[src/rtl/sram_rr_arbiter_pkg.sv]
// sram_arb_pkg: shared FSM state type and width helper for the SRAM round-robin arbiter
package sram_arb_pkg;
  typedef enum logic {IDLE, LOCK} arb_state_e;
  function automatic int clog2(input int v);
    int r;
    r = 0;
    while ((1 << r) < v) r++;
    return (r == 0) ? 1 : r;
  endfunction
endpackage

[src/rtl/sram_rr_arbiter_rr_pick.sv]
// rr_pick: combinational find-first set request at or after ptr, wrapping; req in, one-hot gnt and index id out
module rr_pick #(
  parameter int N  = 4,
  parameter int IW = 2
) (
  input  logic [N-1:0]  req,
  input  logic [IW-1:0] ptr,
  output logic [N-1:0]  gnt,
  output logic [IW-1:0] id
);
  always_comb begin
    gnt = '0;
    id  = '0;
    for (int k = N - 1; k >= 0; k--) begin
      if (req[(int'(ptr) + k) % N]) begin
        gnt = N'(1) << ((int'(ptr) + k) % N);
        id  = IW'((int'(ptr) + k) % N);
      end
    end
  end
endmodule

[src/rtl/sram_rr_arbiter.sv]
// sram_rr_arbiter: round-robin share of one 1-cycle-read SRAM with MAX_BURST-bounded burst lock; req_* beats in, sram_* drive out, rsp_* read return
module sram_rr_arbiter
  import sram_arb_pkg::*;
#(
  parameter int NUM_REQ        = 4,
  parameter int SRAM_DEPTH_BIT = 10,
  parameter int SRAM_WIDTH     = 64,
  parameter int MAX_BURST      = 16
) (
  input  logic                               clk,
  input  logic                               rst,
  input  logic [NUM_REQ-1:0]                 req_valid,
  output logic [NUM_REQ-1:0]                 req_ready,
  input  logic [NUM_REQ-1:0]                 req_we,
  input  logic [NUM_REQ-1:0]                 req_last,
  input  logic [NUM_REQ*SRAM_DEPTH_BIT-1:0]  req_addr,
  input  logic [NUM_REQ*SRAM_WIDTH-1:0]      req_wdata,
  output logic [NUM_REQ-1:0]                 rsp_valid,
  output logic [SRAM_WIDTH-1:0]              rsp_data,
  output logic                               sram_read_en,
  output logic                               sram_write_en,
  output logic [SRAM_DEPTH_BIT-1:0]          sram_addr,
  output logic [SRAM_WIDTH-1:0]              sram_data_in,
  input  logic [SRAM_WIDTH-1:0]              sram_data_out
);
  localparam int IW = clog2(NUM_REQ);
  localparam int CW = clog2(MAX_BURST + 1);
  arb_state_e state, state_nxt;
  logic [IW-1:0] owner, owner_nxt, rr_ptr, ptr_nxt, ptr_inc, pick_id, gid, rsp_id;
  logic [CW-1:0] beat_cnt, cnt_nxt, cnt_inc;
  logic [NUM_REQ-1:0] pick_gnt;
  logic xfer, we, last, rel, rsp_pend;
  rr_pick #(.N(NUM_REQ), .IW(IW)) u_pick (
    .req(req_valid),
    .ptr(rr_ptr),
    .gnt(pick_gnt),
    .id(pick_id)
  );
  always_comb begin
    gid           = state == LOCK ? owner : pick_id;
    req_ready     = rst ? '0 : state == LOCK ? NUM_REQ'(req_valid[owner]) << owner : pick_gnt;
    xfer          = |(req_valid & req_ready);
    we            = req_we[gid];
    last          = req_last[gid];
    sram_write_en = xfer & we;
    sram_read_en  = xfer & ~we;
    sram_addr     = xfer ? req_addr[int'(gid)*SRAM_DEPTH_BIT +: SRAM_DEPTH_BIT] : '0;
    sram_data_in  = xfer ? req_wdata[int'(gid)*SRAM_WIDTH +: SRAM_WIDTH] : '0;
    cnt_inc       = (state == LOCK ? beat_cnt : '0) + CW'(1);
    rel           = last || cnt_inc == CW'(MAX_BURST);
    ptr_inc       = gid == IW'(NUM_REQ - 1) ? '0 : gid + IW'(1);
    state_nxt     = xfer ? (rel ? IDLE : LOCK) : state;
    owner_nxt     = xfer ? gid : owner;
    ptr_nxt       = xfer && rel ? ptr_inc : rr_ptr;
    cnt_nxt       = xfer ? (rel ? '0 : cnt_inc) : beat_cnt;
    rsp_valid     = rsp_pend && !rst ? NUM_REQ'(1) << rsp_id : '0;
    rsp_data      = rst ? '0 : sram_data_out;
  end
  always_ff @(posedge clk) begin
    if (rst) begin
      state    <= IDLE;
      owner    <= '0;
      rr_ptr   <= '0;
      beat_cnt <= '0;
      rsp_pend <= 1'b0;
      rsp_id   <= '0;
    end else begin
      state    <= state_nxt;
      owner    <= owner_nxt;
      rr_ptr   <= ptr_nxt;
      beat_cnt <= cnt_nxt;
      rsp_pend <= sram_read_en;
      rsp_id   <= gid;
    end
  end
endmodule

[config.mk]
export PLATFORM = asap7
export DESIGN_NAME = sram_rr_arbiter
export DESIGN_NICKNAME = d
export VERILOG_FILES = /design/src/rtl/sram_rr_arbiter_pkg.sv /design/src/rtl/sram_rr_arbiter_rr_pick.sv /design/src/rtl/sram_rr_arbiter.sv
export SDC_FILE = /design/constraint.sdc
export NUM_CORES = 1
export LEC_CHECK = 0
export BUFFER_PORTS_ARGS = -buffer_cell BUFx2_ASAP7_75t_R
export CORE_AREA = 1 1 16.7 16.9
export CORNER = BC
export CTS_BUF_LIST = BUFx16f_ASAP7_75t_R
export DETAILED_ROUTE_END_ITERATION = 6
export DIE_AREA = 0 0 17.7 17.9
export PLACE_DENSITY = 0.66
export SETUP_SLACK_MARGIN = 2.0
export SYNTH_ARGS = -nofsm -noshare
export SYNTH_HDL_FRONTEND = slang
export SYNTH_SLANG_ARGS = --single-unit
[constraint.sdc]
# times in ps, capacitances in fF
create_clock -name clk -period 300 [get_ports clk]
set_input_delay 60 -clock clk [delete_from_list [all_inputs] [get_ports clk]]
set_output_delay 60 -clock clk [all_outputs]
set_load 1 [all_outputs]
==> results of run 1 <==
what timing repair did:
action / in CTS / in global routing
endpoints found under the setup margin: 76 / 76
setup buffers: 3 / 12
gates cloned: 1 / 9
pin swaps: 2 / 20
hold endpoints to repair: 0 / 0
resized for setup: 39 / 56
where the power goes:
group	leakage, nW	internal, mW	switching [mW]
Clock	0.995	0.0916	0.0297
Sequential	2.20	0.104	0.0244
Combinational	88.1	1.86	1.24
cells in the mapped netlist:
cell type  number
DFFHQNx1       13
AOI211x1        2
OA211x2        81
AO21x2          1
INVx2           1
OR2x2           2
BUFx4f          3
AND3x1          9
NAND2x1         7
BUFx3          10
AND4x1          7
NOR2x1         14
AND5x1          1
XNOR2x2         1
AND2x2        303
OA21x2          5
AO32x2          1
NAND3x1         1
OR5x1           1
AO32x1          1
AO21x1         90
AOI221x1        2
AO221x1         3
INVx1          22
OR3x1          75
AO22x1          2
BUFx2          58
OAI21x1         4
OR4x1           5
BUFx6f          4
AOI21x1         3
final cells by class:
| type | count | area share, % |
|---|---|---|
| clock buffers | 3 | 0.809 |
| clock inverters | 1 | 0.0368 |
| inverters | 23 | 0.895 |
| repair buffers | 622 | 42.4 |
| well taps | 116 | 2.84 |
| multi-input cells | 622 | 49.8 |
| flip-flops and latches | 13 | 3.21 |
kinds of logic (layout without fill, tap and decap cells):
family	Yosys count	after routing	synth area share, %
compound gates	195	196	29.7
xor+xnor	1	1	0.233
buf+inv	98	649	10.2
flops	13	13	5.50
simple gates	425	425	54.4
registers in the layout, summed over array words and instances (netlist names):
signal    flops
rr_ptr        2
rsp_pend      1
owner         2
rsp_id        2
state         1
beat_cnt      5
path summary, 6_finish.rpt:
kind	slack [ps]	from	endpoint	cells past startpoint
min reg2reg	40	beat_cnt[4]	beat_cnt[4]	1
min	40	beat_cnt[4]	beat_cnt[4]	1
max	-44	req_valid[0]	sram_data_in[38]	12
max reg2reg	20	rr_ptr[1]	beat_cnt[1]	12
metal layers:
layer | global-route usage, % | vias to the layer above
M1 | - | 3612
M2 | 22.1 | 4327
M3 | 18.4 | 930
M4 | 9.02 | 380
M5 | 7.46 | 12
M6 | 0 | 12
M7 | 0.125 | -
==> results.py, run 1 <==
metrics = {
    "sta": {
        "relSlewSlack_pct": 54.8,
        "worstMarginPinSlew_ps": 145,
        "finClkSkew_ps": 0.968,
        "final.setup.worst_slack_ps": -44.0,
        "whs_ps": 39.6,
        "tns_ps": -2929,
        "post-route-period-util_pct": 115,
        "fmax_mhz": 2910,
        "period_minus_slack_ps": 344,
        "setup_viol": 76,
        "rsz0062_at_grt": "yes",
        "hold_viol_final": 0,
        "maxSlewViolCount": 0,
    },
    "logic_synthesis": {
        "synth_top_area_share_pct": 38.4,
        "ys_types": 31,
        "synth_area_um2": 68.9,
        "synth_area_per_cell_um2": 0.0942,
        "yosysTopAreaCell": "AND2x2",
        "syn-num-nets": 1106,
        "synth_warnings": 1,
        "ys_seq_elements": 13,
        "synth_area_leaders": "AND2x2, OA211x2, AO21x1, OR3x1, BUFx2",
        "ys_seq_area_share_pct": 5.50,
        "syn_inst": 732,
    },
    "worst_hold_path": {
        "hp-class": "reg -> reg",
    },
    "detailed_routing": {
        "wirelength_um": 3290,
        "dr_wl_m4_um": 581,
        "vias": 9273,
        "wl_m2_um": 1070,
        "dr.pass1.iters": 4,
        "wl_m3_um": 1240,
        "top_layer": "M7",
        "post-route-drc-count": 0,
        "avgRoutedWirePerCell_um": 2.35,
        "vias_per_cell": 6.62,
        "drtIter0Drc": 149,
        "drt.antenna.violating_nets": 0,
    },
    "die": {
        "die_h_um": 17.9,
        "ios": 522,
        "coreArea_um2": 245,
        "placementRows": 58,
        "initial_core_util_pct": 28.1,
        "fp.dieArea_um2": 317,
        "chipWidth_um": 17.7,
    },
    "placed_design": {
        "place_area_um2": 113,
        "hpwl_um": 2730,
        "place.gp.congestion": 0.683,
        "post-place-ws_ps": -47.4,
        "io_buffers": 521,
        "dp_cells": 1371,
    },
    "final_layout": {
        "fin_cells": 1400,
        "fin_nets": 1659,
        "syn2layout_area_growth_pct": 72.6,
        "layout_commonest_cell": "BUFx2",
        "drive_gt1_share_pct": 80.4,
        "layout_common_cells": "BUFx2, AND2x2, BUFx3, AO21x1, OA211x2",
        "regArea_um2": 3.82,
        "post-route-util_pct": 48.5,
        "fillers": 1360,
        "fin_area_um2": 119,
        "diodes": 0,
        "multi_input_area_um2": 59.3,
    },
    "setup_path": {
        "cp_data_required_time_ps": 240,
        "worstSetupPathType": "in -> out",
        "path_buf_inv": 5,
        "end_kind": "output pin",
        "max_stage_delay_ps": 30,
        "path_delay_family": "buffers and inverters",
        "startpoint_type": "primary input",
        "critPathArrivalTime_ps": 284,
        "crit_chain": "BUFx4f > NOR2x2 > OR4x1 > OA211x2 > BUFx3 > AOI21x1 > BUFx3 > BUFx12f > AND2x2 > AO21x1 > OA211x2 > BUFx2",
        "crit_slowest_cell": "OA211x2",
        "critPathMaxFanout": 25,
    },
    "clock_tree": {
        "cts_sinks": 13,
        "cts_hold_buf": 0,
        "cts_buffers": 3,
        "cts_buffer_depth": 2,
        "clock_latency_ps": 28,
        "clkTransAtPathRegs_ps": 6,
        "cts_max_level": 1,
        "cts_tree": "built",
        "cts_root_buf": "BUFx16f",
    },
    "run_status": {
        "outcome": "complete, but fails checks",
        "violations": "setup timing",
    },
    "global_route": {
        "grt_max_degree": 76,
        "grt_pass1_wl_um": 4610,
        "grt_usage_pct": 11.4,
        "grt_pass1_vias": 8809,
        "overflow": 0,
    },
    "power_and_ir_drop": {
        "peakVddDrop_v": 0.00795,
        "p_leak_nw": 91.3,
        "pwr_density_cell_nw_per_um2": 28200,
        "fin_total_pwr_mw": 3.35,
    },
    "flow_run": {
        "drv_cap": 0,
    },
}
Note: power is estimated with default switching activity, not from simulation.
==> inputs of run 2 (changes only) <==
--- a/config.mk
+++ b/config.mk
@@ -12,6 +12,7 @@
 export DETAILED_ROUTE_END_ITERATION = 6
 export DIE_AREA = 0 0 17.7 17.9
 export PLACE_DENSITY = 0.66
+export RECOVER_POWER = 100
 export SETUP_SLACK_MARGIN = 2.0
 export SYNTH_ARGS = -nofsm -noshare
 export SYNTH_HDL_FRONTEND = slang
==> results.py, run 2 (synthesis gave the netlist of run 1 again) <==
metrics = {
    "run_status": {
        "outcome": "complete, but fails checks",
        "violations": "setup timing",
    },
    "sta": {
        "rsz0062_at_grt": "yes",
        "period_minus_slack_ps": 344,
        "finClkSkew_ps": 0.968,
        "relSlewSlack_pct": 40.3,
        "setup_viol": 76,
        "worstMarginPinSlew_ps": 191,
        "post-route-period-util_pct": 115,
        "fmax_mhz": 2910,
        "maxSlewViolCount": 0,
        "final.setup.worst_slack_ps": -44.0,
        "tns_ps": -2929,
        "hold_viol_final": 0,
        "whs_ps": 39.6,
    },
    "power_and_ir_drop": {
        "p_leak_nw": 91.3,
        "peakVddDrop_v": 0.00795,
        "pwr_density_cell_nw_per_um2": 28200,
    },
    "clock_tree": {
        "cts_buffer_depth": 2,
        "cts_max_level": 1,
        "clkTransAtPathRegs_ps": 6,
        "cts_root_buf": "BUFx16f",
        "cts_sinks": 13,
        "cts_tree": "built",
        "cts_buffers": 3,
        "cts_hold_buf": 0,
        "clock_latency_ps": 28,
    },
    "setup_path": {
        "worstSetupPathType": "in -> out",
        "critPathMaxFanout": 25,
        "critPathArrivalTime_ps": 284,
        "startpoint_type": "primary input",
        "end_kind": "output pin",
        "cp_data_required_time_ps": 240,
    },
    "final_layout": {
        "fin_cells": 1400,
        "diodes": 0,
        "layout_commonest_cell": "BUFx2",
        "post-route-util_pct": 48.5,
        "layout_common_cells": "BUFx2, AND2x2, BUFx3, AO21x1, OA211x2",
        "fin_area_um2": 119,
        "drive_gt1_share_pct": 80.3,
        "syn2layout_area_growth_pct": 72.5,
        "top_register": "beat_cnt",
        "largest_reg_flops": 5,
        "fin_nets": 1659,
    },
    "global_route": {
        "grt_pass1_vias": 8809,
        "grt_max_degree": 76,
        "overflow": 0,
        "grt_pass1_wl_um": 4610,
        "grt_usage_pct": 11.4,
    },
    "placed_design": {
        "io_buffers": 521,
        "dp_cells": 1371,
        "place.gp.congestion": 0.683,
        "hpwl_um": 2730,
        "place_area_um2": 113,
    },
    "die": {
        "initial_core_util_pct": 28.1,
        "ios": 522,
        "fp.dieArea_um2": 317,
        "coreArea_um2": 245,
        "die_h_um": 17.9,
        "placementRows": 58,
        "chipWidth_um": 17.7,
    },
    "detailed_routing": {
        "vias": 9273,
        "wirelength_um": 3290,
        "post-route-drc-count": 0,
        "avgRoutedWirePerCell_um": 2.35,
        "vias_per_cell": 6.62,
        "drt.antenna.violating_nets": 0,
        "dr.pass1.iters": 4,
        "drtIter0Drc": 149,
    },
    "flow_run": {
        "drv_cap": 0,
    },
    "worst_hold_path": {
        "hp-class": "reg -> reg",
    },
}
==> run 2: changes by cell type in the layout (fill, tap and decap cells not counted) <==
cell / before / now
BUFx3: 101 / 98
INVx1: 20 / 21
INVx2: 4 / 3
BUFx2: 483 / 486
==> run 2: per-stage QoR <==
step	setup WS (ps)	power (mW)
after CTS	-44.4	3.12
after detailed placement	-47.4	2.90
after global routing	-49.4	3.47
final	-44.0	3.35
after floorplan	-13.5	2.14
after global placement	-46.4	2.89
==> run 2: timing repair <==
| action | in CTS | in global routing |
|---|---|---|
| setup buffers | 3 | 12 |
| pin swaps | 2 | 20 |
| gates cloned | 1 | 9 |
| gates resized for setup | 39 | 56 |
| endpoints found under the setup margin | 76 | 76 |
==> run 2: area by class of cell <==
type                       instances  area (µm²)
clock buffer                       3       0.962
clock inverter                     1      0.0437
fill                            1360         126
timing repair buffer             622        50.4
multi-input combinational        622        59.3
tap                              116        3.38
sequential                        13        3.82
inverter                          23        1.05
==> run 2: critical path, cell delays in order <==
cell     delay [ps]
BUFx4f           13
NOR2x2            9
OR4x1            25
OA211x2          30
BUFx3            16
AOI21x1          13
BUFx3            22
BUFx12f          17
AND2x2           20
AO21x1           13
OA211x2          20
BUFx2            14
==> run 2: path summary, 6_finish.rpt <==
check,startpoint,to,slack (ps),cells past startpoint
worst max-delay path,req_valid[0],sram_data_in[38],-44,12
worst min-delay path,beat_cnt[4],beat_cnt[4],40,1
worst max register to register,rr_ptr[1],beat_cnt[1],20,12
worst min register to register,beat_cnt[4],beat_cnt[4],40,1
==> run 2: report_power, final <==
part / switching [mW] / internal (mW) / leakage (nW)
sequential: 0.0244 / 0.104 / 2.20
combinational: 1.24 / 1.86 / 88.1
clock: 0.0297 / 0.0916 / 0.995
total: 1.30 / 2.05 / 91.3
==> run 2: routing by layer <==
| layer | vias up | GRT usage [%] | wire length, µm |
|---|---|---|---|
| M1 | 3612 | - | - |
| M2 | 4327 | 22.1 | 1070 |
| M3 | 930 | 18.4 | 1240 |
| M4 | 380 | 9.02 | 581 |
| M5 | 12 | 7.46 | 394 |
| M6 | 12 | 0 | 0 |
| M7 | - | 0.125 | 4 |
==> inputs of run 3 (changes only) <==
--- a/config.mk
+++ b/config.mk
@@ -11,7 +11,7 @@
 export CTS_BUF_LIST = BUFx16f_ASAP7_75t_R
 export DETAILED_ROUTE_END_ITERATION = 6
 export DIE_AREA = 0 0 17.7 17.9
-export PLACE_DENSITY = 0.66
+export PLACE_DENSITY = 0.75
 export RECOVER_POWER = 100
 export SETUP_SLACK_MARGIN = 2.0
 export SYNTH_ARGS = -nofsm -noshare
==> results.py, run 3 (synthesis gave the netlist of run 1 again) <==
metrics = {
    "run_status": {
        "outcome": "complete, but fails checks",
        "violations": "setup timing",
    },
    "sta": {
        "worstMarginPinSlew_ps": 190,
        "finClkSkew_ps": 1.12,
        "relSlewSlack_pct": 40.5,
        "final.setup.worst_slack_ps": -48.5,
        "setup_viol": 78,
        "whs_ps": 38.6,
        "period_minus_slack_ps": 348,
        "tns_ps": -3176,
        "post-route-period-util_pct": 116,
        "hold_viol_final": 0,
        "rsz0062_at_grt": "yes",
        "maxSlewViolCount": 0,
        "fmax_mhz": 2870,
    },
    "power_and_ir_drop": {
        "p_sw_share_pct": 38.4,
        "pwr_density_cell_nw_per_um2": 28900,
        "p_leak_nw": 94.1,
        "intPower_mw": 2.15,
        "power_frac_seq_pct": 3.7,
        "peakVddDrop_v": 0.00990,
        "power_frac_comb_pct": 92.7,
        "switching_power_mw": 1.34,
        "clkPwrFrac_pct": 3.5,
    },
    "global_route": {
        "grt_max_degree": 76,
        "grt_usage_pct": 11.7,
        "grt_pass1_vias": 9120,
        "grt_use_m2_pct": 23.2,
        "grt_pass1_wl_um": 4730,
        "use_m3_pct": 19.6,
        "grtUsagem4_pct": 7.77,
        "grt_busiest_layer": "M2",
        "overflow": 0,
    },
    "detailed_routing": {
        "vias_per_cell": 6.78,
        "drtIter0Drc": 125,
        "post-route-drc-count": 0,
        "dr.pass1.iters": 4,
        "wirelength_um": 3350,
        "avgRoutedWirePerCell_um": 2.38,
        "drt.antenna.violating_nets": 0,
        "vias": 9526,
    },
    "die": {
        "die_h_um": 17.9,
        "chipWidth_um": 17.7,
        "initial_core_util_pct": 28.1,
        "coreArea_um2": 245,
        "fp.dieArea_um2": 317,
        "ios": 522,
        "placementRows": 58,
    },
    "setup_path": {
        "crit_slowest_cell": "DFFHQNx2",
        "max_stage_delay_ps": 52,
        "critPathArrivalTime_ps": 288,
        "worstSetupPathType": "reg -> out",
        "crit_chain": "BUFx6f > OAI21x1 > AND4x1 > AO21x2 > AO221x1 > OR4x2 > BUFx6f > OA211x2 > BUFx2",
        "startpoint_type": "register",
        "critPathMaxFanout": 26,
        "end_kind": "output pin",
        "cp_common_cell": "BUFx6f",
        "cp_data_required_time_ps": 240,
    },
    "clock_tree": {
        "cts_sinks": 13,
        "cts_root_buf": "BUFx16f",
        "cts_tree": "built",
        "cts_max_level": 1,
        "clock_latency_ps": 29,
        "cts_buffer_depth": 2,
        "clkTransAtPathRegs_ps": 7,
        "cts_buffers": 3,
        "cts_hold_buf": 0,
    },
    "final_layout": {
        "largest_reg_flops": 5,
        "fin_nets": 1663,
        "syn2layout_area_growth_pct": 75.1,
        "fin_cells": 1404,
        "layout_commonest_cell": "BUFx2",
        "top_register": "beat_cnt",
        "drive_gt1_share_pct": 80.3,
        "diodes": 0,
        "fillers": 1299,
        "layout_common_cells": "BUFx2, AND2x2, BUFx3, AO21x1, OA211x2",
        "fin_area_um2": 121,
    },
    "worst_hold_path": {
        "hp-class": "reg -> reg",
    },
    "placed_design": {
        "place.gp.congestion": 0.676,
        "dp_cells": 1366,
        "io_buffers": 521,
        "hpwl_um": 2660,
        "place_area_um2": 112,
    },
    "flow_run": {
        "drv_cap": 0,
    },
}
run 3: what timing repair did:
item | CTS | global route
gates resized for setup | 96 | 48
gates cloned | 8 | 11
pin swaps | 45 | 9
endpoints found under the setup margin | 76 | 76
setup buffers | 11 | 4
run 3: layer usage:
layer	wire, µm	share of wire (%)	vias to the layer above
M4	556	17	394
M1	-	-	3618
M5	398	12	20
M7	1	0.030	-
M6	12	0.36	20
M3	1340	40	984
M2	1040	31	4490
run 3: worst max-delay path, delay by kind of cell, from the launching register on:
| family | cells | cell delay, ps |
|---|---|---|
| compound gates | 4 | 88 |
| flops | 1 | 52 |
| simple gates | 2 | 52 |
| buf+inv | 3 | 51 |
run 3: layout make-up:
class,count,area [µm²],area share (%)
clock buffer,3,0.962,0.797
clock inverter,1,0.0583,0.0483
inverter,23,1.05,0.869
multi-input combinational,621,59.2,49.1
sequential,13,3.82,3.16
tap,116,3.38,2.80
timing repair buffer,627,52.2,43.3
run 3: power groups by stage:
stage / Sequential, mW / Combinational, mW / Clock, mW
after floorplan: 0.122 / 2.02 / 0
after global placement: 0.128 / 2.72 / 0
after detailed placement: 0.128 / 2.73 / 0
after CTS: 0.130 / 3.06 / 0.123
after global routing: 0.130 / 3.35 / 0.127
final: 0.129 / 3.23 / 0.124
run 3: worst paths after layout:
kind | startpoint | to | slack [ps] | depth (start not counted)
setup reg to reg | rr_ptr[1] | beat_cnt[2] | 9 | 10
hold reg to reg | beat_cnt[4] | beat_cnt[4] | 39 | 1
setup / recovery | rr_ptr[1] | sram_data_in[16] | -48 | 9
hold / removal | beat_cnt[4] | beat_cnt[4] | 39 | 1
run 3: metrics by stage:
step                util [%]  total power [mW]  setup slack (ps)
finish                  49.2              3.49             -48.5
global route            49.2              3.61             -51.5
CTS                     48.0              3.31             -42.6
detailed placement      45.6              2.85             -44.8
global placement        45.6              2.85             -43.4
floorplan                  -              2.14             -13.5
